<file path="src/rtl/pc_sequencer.sv">
// pc_sequencer: program counter with jump/branch, call/return stack, halt/resume, single-step and sticky fault
module pc_sequencer #(
  parameter int ADDR_W = 8,
  parameter int STACK_DEPTH = 4,
  parameter logic [ADDR_W-1:0] RESET_VECTOR = '0,
  localparam int SP_W = $clog2(STACK_DEPTH + 1)
) (
  input  logic              clk,
  input  logic              rst,
  input  logic              run,
  input  logic              step,
  input  logic [2:0]        op,
  input  logic [ADDR_W-1:0] target,
  input  logic              zero_flag,
  input  logic              carry_flag,
  input  logic              resume,
  output logic [ADDR_W-1:0] pc,
  output logic              fetch_en,
  output logic              halted,
  output logic              fault,
  output logic [SP_W-1:0]   sp
);
  localparam int IDX_W = $clog2(STACK_DEPTH);
  localparam logic [2:0] OP_JMP = 3'b001, OP_BZ = 3'b010, OP_BC = 3'b011,
                         OP_CALL = 3'b100, OP_RET = 3'b101, OP_HALT = 3'b110;
  typedef enum logic [1:0] {S_RUN, S_HALTED, S_FAULT} state_t;
  state_t state;
  logic [ADDR_W-1:0] stack [STACK_DEPTH];
  logic [ADDR_W-1:0] pc_inc, pc_nxt;
  logic [SP_W-1:0] sp_dec;
  logic advance, full, empty, take, bad;
  always_comb begin
    pc_inc = pc + 1'b1;
    sp_dec = sp - 1'b1;
    full = sp == SP_W'(STACK_DEPTH);
    empty = sp == '0;
    advance = state == S_RUN && (run || step);
    take = op == OP_JMP || op == OP_CALL || (op == OP_BZ && zero_flag) || (op == OP_BC && carry_flag);
    bad = (op == OP_CALL && full) || (op == OP_RET && empty);
    pc_nxt = op == OP_RET ? stack[sp_dec[IDX_W-1:0]] : take ? target : pc_inc;
  end
  always_ff @(posedge clk) begin
    if (!rst) begin
      state <= S_RUN;
      pc <= RESET_VECTOR;
      fetch_en <= 1'b0;
      halted <= 1'b0;
      fault <= 1'b0;
      sp <= '0;
    end else begin
      fetch_en <= 1'b0;
      if (state == S_HALTED && resume) begin
        state <= S_RUN;
        halted <= 1'b0;
        pc <= pc_inc;
        fetch_en <= 1'b1;
      end else if (advance) begin
        if (op == OP_HALT) begin
          state <= S_HALTED;
          halted <= 1'b1;
        end else if (bad) begin
          state <= S_FAULT;
          fault <= 1'b1;
        end else begin
          pc <= pc_nxt;
          fetch_en <= 1'b1;
          if (op == OP_CALL) begin
            stack[sp[IDX_W-1:0]] <= pc_inc;
            sp <= sp + 1'b1;
          end
          if (op == OP_RET) sp <= sp_dec;
        end
      end
    end
  end
endmodule

</file>
<file path="config.mk">
export PLATFORM = ihp-sg13g2
export DESIGN_NAME = pc_sequencer
export DESIGN_NICKNAME = d
export VERILOG_FILES = /design/src/rtl/pc_sequencer.sv
export SDC_FILE = /design/constraint.sdc
export NUM_CORES = 1
export LEC_CHECK = 0
export BUFFER_PORTS_ARGS = -buffer_cell sg13g2_buf_2
export CELL_PAD_IN_SITES_DETAIL_PLACEMENT = 0
export CELL_PAD_IN_SITES_GLOBAL_PLACEMENT = 1
export CORE_MARGIN = 25
export CORE_UTILIZATION = 43
export CTS_CLUSTER_SIZE = 6
export DETAILED_ROUTE_END_ITERATION = 16
export PLACE_DENSITY_LB_ADDON = 0.25
export SLEW_MARGIN = 5
export SYNTH_ARGS = -nofsm -noshare
export SYNTH_HDL_FRONTEND = slang
export SYNTH_SLANG_ARGS = --single-unit
</file>
<file path="constraint.sdc">
create_clock -name clk -period 1.6 [get_ports clk]
set_clock_uncertainty 0.1 [all_clocks]
set_input_delay 0.48 -clock clk [delete_from_list [all_inputs] [get_ports clk]]
set_output_delay 0.48 -clock clk [all_outputs]
set_load 0.05 [all_outputs]
</file>
==> metrics.md, run 1 <==
| Metric | Value |
|---|---|
| Well tap count | 0 |
| # IOs | 32 |
| Final hold violation count | 0 |
| WL Metal3 | 3.98 mm |
| Num CTS Buffers | 9 |
| Leak Pwr | 365 nW |
| Ratio of cells with drive above 1 in the final layout | 19.6% |
| Count of state elements after synthesis | 48 |
| Largest vdd supply drop | 4140 uV |
| Vias per std cell | 5.72 |
| Hold buffer count at CTS | 0 |
| Die X | 158 um |
| Largest family of logic cells by synthesized area | simple AND/OR/NAND/NOR gates |
| Area used by sequential logic in the layout | 0.00235 sq mm |
| Hold depth | 2 |
| Largest cells by area after synthesis | sg13g2_dfrbpq_1, sg13g2_mux4_1, sg13g2_o21ai_1 |
| Number of sinks handled by clock tree synthesis | 48 |
| Routed length per placed instance | 24.4 um |
| Top flip-flop cell by instance count after synthesis | sg13g2_dfrbpq_1 |
| Crit start category | register |
| Top post-synthesis cells by count | sg13g2_dfrbpq_1, sg13g2_o21ai_1, sg13g2_nand2_1 |
| Count of unresolved DRC violations after routing | 0 |
| Library cell with the largest summed area after synthesis | sg13g2_dfrbpq_1 |
| Final net count | 407 |
| Maximum number of pins on one net before global-route repair | 9 |
| Endpoint type of the worst setup path | register |
| Fraction of post-synthesis cell area in the top cell type by area | 46.9% |
| Mapped Avg Cell Area | 18.2 sq um |
| Cell area after synthesis | 0.00501 sq mm |
| Initial Utilization | 44.2% |
| Xor-xnor portion of the synthesized cell area | 3.48% |
| Total of warnings raised by yosys | 1 |
| Area of the multi-input gates | 0.00236 sq mm |
| Unrepaired setup endpoints after global routing | false |
| Deepest level of the CTS H-tree | 3 |
| Gates resized, CTS repair | 0 |
| Final critical delay including setup and external delays | 1.39 ns |
| Final ANT Viol Nets | 0 |
| Reg-to-Reg End | pc[5] |
| Arrival time of the worst setup path | 1.40 ns |
| Final Routed Wirelength | 9.45 mm |
| CTS clk-pin slew, worst paths | 0.04 ns |
| Fraction of the cycle the final worst path needs | 86.7% |
| Max_slew headroom | 88.0% |
| Wire length on Metal2 | 5.10 mm |
| Wire length of the first global-routing pass | 15.2 mm |
| Unique masters post-synth | 35 |
| Compound-gate portion of the synthesized area | 12.2% |
| Tightest Pin Transition | 0.300 ns |
| Die Ht | 158 um |
| DR iter-0 viols | 125 |
| Initial DRT Pass Iterations | 4 |
| Fraction of the yosys area taken by sequential cells | 46.9% |
| Initial antenna violation count | 0 |
| Tightest hold margin | 0.190 ns |
| Worst setup path class | register to register |
| Standard-cell rows | 28 |
| Die area | 0.0249 sq mm |
| Post-layout worst setup margin | 0.213 ns |
| Setup violators final | 0 |
| Standard cell core area | 0.0113 sq mm |
| Port buffer count | 31 |
| Highest achievable clock rate | 721 MHz |
| CTS tree | built |
| HPWL reported at the end of detailed placement | 7.70 mm |
| Logic depth of the worst register-to-register path | 5 |
| Hold Path Sink | stack[3][6] |
| Synthesis-to-finish area growth | 18.1% |
| Pwr Density | 471 mW/mm^2 |
| Clock Tree Root | sg13g2_buf_4 |
| Filler Cell Count | 662 |
| Maxcap violations | 0 |
| Most frequent cell after synthesis | sg13g2_dfrbpq_1 |
| Number of antenna repair diodes | 0 |
| Via Count | 2212 |
| Peak fanout along the critical path | 6 |
| Buffer levels on the longest clock path | 2 |
| Congestion Overflow GR | 0 |
| Run status | finished clean |
| Area fraction in and, or, nand and nor cells after synthesis | 21.3% |
| Synthesized netlist cell count | 276 |
| Clk Latency, worst-skew pair | 0.24 ns |
| Metal4 WL | 359 um |
| Routability Congestion | 0.466 |
| Multiplexer fraction of the synthesized cell area | 10.1% |
| Required time reported for the critical path endpoint | 1.61 ns |
| Startpoint of the worst-slack reg-to-reg timing path | pc[4] |
| Utilization of the core after routing | 52.2% |
| Startpoint of the worst hold path | stack[3][6] |
| Number of max-fanout violations in the final report | 0 |
| Global-route usage over all layers | 5.56% |
| Vias in the first global route | 2322 |
| Worst slack after detailed placement | -0.0119 ns |
| FF-to-FF setup slack | 0.21 ns |
| Buffer count from post-CTS setup fixing | 0 |
| Hold WC Path Type | register to register |
| Number of max-slew violations in the final report | 0 |
-- where the power goes --
part / internal [mW] / total, mW / switching (mW)
clock: 0.207 / 0.468 / 0.261
sequential: 1.81 / 1.88 / 0.0656
combinational: 0.196 / 0.445 / 0.249
-- critical path, cell delays in order, from the launching register on --
cell,delay (ns)
sg13g2_dfrbpq_1,0.26
sg13g2_nand3_1,0.16
sg13g2_o21ai_1,0.17
sg13g2_nand2_1,0.23
sg13g2_a221oi_1,0.24
sg13g2_o21ai_1,0.11
-- cells in the final DEF, fill, tap and decap left out, drive strengths merged, types with 2 or more instances in the layout --
cell    synthesis  final
and4            3      3
xnor2           7      7
nand2b          3      3
o21ai          27     27
nor2           31     31
or4             2      2
xor2            5      5
a221oi          7      7
nor4            4      4
mux2           11     11
buf            17     81
dfrbpq         48     48
tiehi           1     48
and2            4      4
nor2b           2      2
nor3           11     11
nand3b          8      8
or2             7      7
a21oi          18     18
mux4            8      8
inv            10     10
a21o            5      5
nand3           8      8
nand2          25     25
-- area by class of cell --
cell class / instances / area share, %
flip-flops and latches: 48 / 39.7
tie cells: 48 / 5.89
inverters: 10 / 0.920
multi-input cells: 200 / 39.8
repair buffers: 72 / 11.4
clock buffers: 9 / 2.21
-- worst max path at each step --
| stage | from | to | slack (ns) | depth (start not counted) |
|---|---|---|---|---|
| global route | pc[4] | pc[5] | 0.08 | 5 |
| detailed placement | op[1] | stack[2][1] | -0.01 | 7 |
| floorplan | op[1] | stack[0][4] | 0.03 | 8 |
| finish | pc[4] | pc[5] | 0.21 | 5 |
| global placement | op[1] | stack[3][1] | 0.02 | 7 |
| CTS | pc[0] | pc[0] | 0.19 | 2 |
-- metal layers --
| metal | global-route usage [%] | part of all wire [%] | vias up |
|---|---|---|---|
| Metal5 | 0 | 0.074 | - |
| Metal4 | 0.261 | 3.8 | 2 |
| Metal3 | 8.45 | 42 | 46 |
| Metal2 | 14.2 | 54 | 969 |
| Metal1 | - | - | 1195 |
-- state kept, by name, indices dropped and copies added, names as in the netlist --
| name | flops |
|---|---|
| halted | 1 |
| fetch_en | 1 |
| fault | 1 |
| state | 2 |
| pc | 8 |
| sp | 3 |
| stack | 32 |
-- per-stage QoR --
step	instances	cell area [sq um]	setup TNS [ns]	power [mW]
finish	387	5920	0	2.79
global placement	378	5790	0	2.34
CTS	387	5920	0	2.81
global route	387	5920	0	2.92
floorplan	323	5350	0	2.20
detailed placement	378	5790	-0.0236	2.35
-- cells by family (layout without fill, tap and decap cells) --
logic type / count (synthesis) / in the layout
DFF: 48 / 48
other: 1 / 48
muxes: 19 / 19
buffers and inverters: 27 / 91
xor gates and xnor gates: 12 / 12
and+or+nand+nor: 111 / 111
AOI/OAI and AO/OA: 58 / 58
Note: power is estimated with default switching activity, not from simulation.
==> inputs of run 2 (changes only) <==
- clock period: 1.6 -> 1.2 ns (I/O delays scaled with it)
==> run 2 against run 1 <==
Effect of this change: count of clock-buffer cells in the layout up 7; sequential power is 34% higher; sequential cell count unchanged; sequential share of layout area is 4.1 points lower; combinational power increased by 56%; die area stayed put; register-to-register slack got worse by 0.21 ns; setup slack lost 0.21 ns.
==> metrics.md, run 2 (synthesis results as in run 1) <==
| Metric | Value |
|---|---|
| Routed length per placed instance | 22.8 um (-6.6%) |
| Routability Congestion | 0.454 (-2.5%) |
| Startpoint of the worst-slack reg-to-reg timing path | sp[0] |
| Number of sinks handled by clock tree synthesis | 48 (unchanged) |
| Critical Path, Cell by Cell | buf_8, nand2b_2, nand3b_1, buf_4, or4_1, buf_2, mux2_1 |
| Standard cell core area | 0.0113 sq mm (unchanged) |
| Startpoint of the worst hold path | stack[3][3] |
| CTS clk-pin slew, worst paths | 0.05 ns (about the same) |
| Total Power | 3.92 mW (+40%) |
| Portion of total power attributed to combinational logic | 17.7% (+1.8 points) |
| Worst setup path class | primary input to register |
| Well tap count | 0 (unchanged) |
| Final Routed Wirelength | 9.94 mm (+5.2%) |
| Largest vdd supply drop | 4880 uV (+18%) |
| Number of antenna repair diodes | 0 (unchanged) |
| Flop pwr share | 64.0% (-3.3 points) |
| Unrepaired setup endpoints after global routing | true |
| Maximum number of pins on one net before global-route repair | 9 (unchanged) |
| Maxcap violations | 0 (unchanged) |
| Peak fanout along the critical path | 5 (-1) |
| Wire length of the first global-routing pass | 15.7 mm (+3.1%) |
| Pwr Density | 590 mW/mm^2 (+25%) |
| Count of unresolved DRC violations after routing | 0 (unchanged) |
| Final critical delay including setup and external delays | 1.19 ns |
| Hold buffer count at CTS | 0 (unchanged) |
| Die X | 158 um (unchanged) |
| Initial DRT Pass Iterations | 4 (unchanged) |
| Design area | 0.00663 sq mm (+12%) |
| Final ANT Viol Nets | 0 (unchanged) |
| Fraction of power spent switching nets | 21.1% (+0.46 points) |
| Leading cell type in the layout, fill and taps excluded | sg13g2_buf_1 |
| Via Count | 2369 (+7.1%) |
| CTS tree | built |
| Standard cell with the maximum stage delay on the critical path | sg13g2_or4_1 |
| Hold WC Path Type | register to register |
| Most frequent cells in the layout | sg13g2_buf_1, sg13g2_tiehi, sg13g2_buf_2 |
| Flip-flop count of the largest register after layout | 32 (unchanged) |
| Number of max-slew violations in the final report | 0 (unchanged) |
| Logic depth of the worst register-to-register path | 5 (unchanged) |
| Fraction of the cycle the final worst path needs | 99.5% |
| Deepest level of the CTS H-tree | 3 (unchanged) |
| Num CTS Buffers | 9 (unchanged) |
| Buf/Inv on CP | 3 (+3) |
| Clk Latency, worst-skew pair | 0.24 ns (about the same) |
| Filler Cell Count | 618 (-6.6%) |
| Initial antenna violation count | 0 (unchanged) |
| HPWL reported at the end of detailed placement | 8.06 mm (+4.7%) |
| Buffer levels on the longest clock path | 2 (unchanged) |
| FF-to-FF setup slack | 0.006 ns (-0.21 ns) |
| Leak Pwr | 335 nW (-8.2%) |
| Cell area after placement | 0.00615 sq mm (+6.4%) |
| Congestion Overflow GR | 0 (unchanged) |
| Initial Utilization | 44.2% (unchanged) |
| Crit start category | primary input |
| Highest achievable clock rate | 837 MHz |
| Ratio of cells with drive above 1 in the final layout | 28.2% (+8.6 points) |
| Clock Tree Root | sg13g2_buf_4 |
| Die Ht | 158 um (unchanged) |
| Proportion of power drawn by the clock network | 18.3% (+1.5 points) |
| Hold depth | 2 (unchanged) |
| Synthesis-to-finish area growth | 32.4% |
| Max_slew headroom | 92.9% (+4.9 points) |
| DR iter-0 viols | 86 (-31%) |
| Run status | finished clean |
| Final hold violation count | 0 (unchanged) |
| Switching Power | 0.826 mW (+44%) |
| Reg-to-Reg End | stack[3][5] |
| Vias in the first global route | 2503 (+7.8%) |
| Global-route usage over all layers | 5.67% (+0.11 points) |
| Kind of cell adding the most delay to the critical path | simple AND/OR/NAND/NOR gates |
| Total internal power | 3.09 mW (+40%) |
| Number of max-fanout violations in the final report | 0 (unchanged) |
| Setup violators final | 0 (unchanged) |
| Port buffer count | 31 (unchanged) |
| Tightest Pin Transition | 0.177 ns (-0.123 ns) |
| Final net count | 449 (+10%) |
| Vias per std cell | 5.43 (-4.9%) |
| Hold Path Sink | stack[3][3] |
| Standard-cell rows | 28 (unchanged) |
| Die area | 0.0249 sq mm (unchanged) |
| Endpoint type of the worst setup path | register |
| # IOs | 32 (unchanged) |
| Arrival time of the worst setup path | 1.21 ns (-0.19 ns) |
| Slowest stage delay, CP | 0.23 ns (-0.03 ns) |
| Required time reported for the critical path endpoint | 1.22 ns (-0.39 ns) |
run 2: cell count changes in the layout (fill, tap and decap cells not counted), sizes merged:
cell	change
buf	+49
run 2: worst register-to-register path, stage by stage, from the launching register on:
cell and delay, ns:
sg13g2_dfrbpq_2 0.20, sg13g2_buf_2 0.15, sg13g2_inv_1 0.09, sg13g2_or4_1 0.29, sg13g2_buf_2 0.12, sg13g2_mux2_1 0.13
run 2: cell type report:
class	instances	area, sq um	share of cell area [%]
clock buffers	16	181	2.74
flip-flops and latches	48	2370	35.7
multi-input cells	200	2430	36.7
inverters	10	54.4	0.821
tie cells	48	348	5.25
repair buffers	114	1250	18.9
run 2: repair_timing:
action,CTS,global route
pin swaps,0,9
endpoints found under the setup margin,6,48
setup buffers,0,6
cloned,0,0
resized for setup,13,31
run 2: worst max-delay path by stage:
| stage | slack (ns) | startpoint | endpoint | cells past startpoint |
|---|---|---|---|---|
| after floorplan | -0.24 | op[1] | stack[0][4] | 8 |
| after CTS | 0.001 | state[0] | stack[3][5] | 6 |
| after detailed placement | -0.24 | op[1] | stack[3][1] | 7 |
| after global routing | -0.07 | state[0] | stack[1][4] | 8 |
| final | 0.006 | op[1] | stack[3][5] | 7 |
| after global placement | -0.23 | op[1] | stack[3][5] | 7 |
run 2: metrics by stage:
stage                     worst slack (ns)  instances  utilization [%]  hold slack [ns]  setup TNS, ns
after floorplan                     -0.236        323                -            0.162          -6.46
after global placement              -0.234        414             54.3            0.173          -8.66
after detailed placement            -0.244        414             54.3            0.177          -9.12
after CTS                          0.00113        430             56.6            0.190              0
after global routing               -0.0739        436             58.6            0.204          -1.39
final                              0.00569        436             58.6            0.190              0
run 2: power groups by stage:
| stage | registers [mW] | clock network, mW | logic [mW] |
|---|---|---|---|
| detailed placement | 2.54 | 0 | 0.637 |
| finish | 2.51 | 0.715 | 0.694 |
| floorplan | 2.58 | 0 | 0.371 |
| CTS | 2.51 | 0.735 | 0.660 |
| global placement | 2.53 | 0 | 0.630 |
| global route | 2.52 | 0.798 | 0.767 |
run 2: routing by layer:
| metal | vias up | global-route usage [%] | wire length, um |
|---|---|---|---|
| Metal1 | 1289 | - | - |
| Metal2 | 1029 | 15.1 | 5520 |
| Metal3 | 51 | 8.39 | 4070 |
| Metal4 | 0 | 0 | 341 |
| Metal5 | - | 0 | 0 |
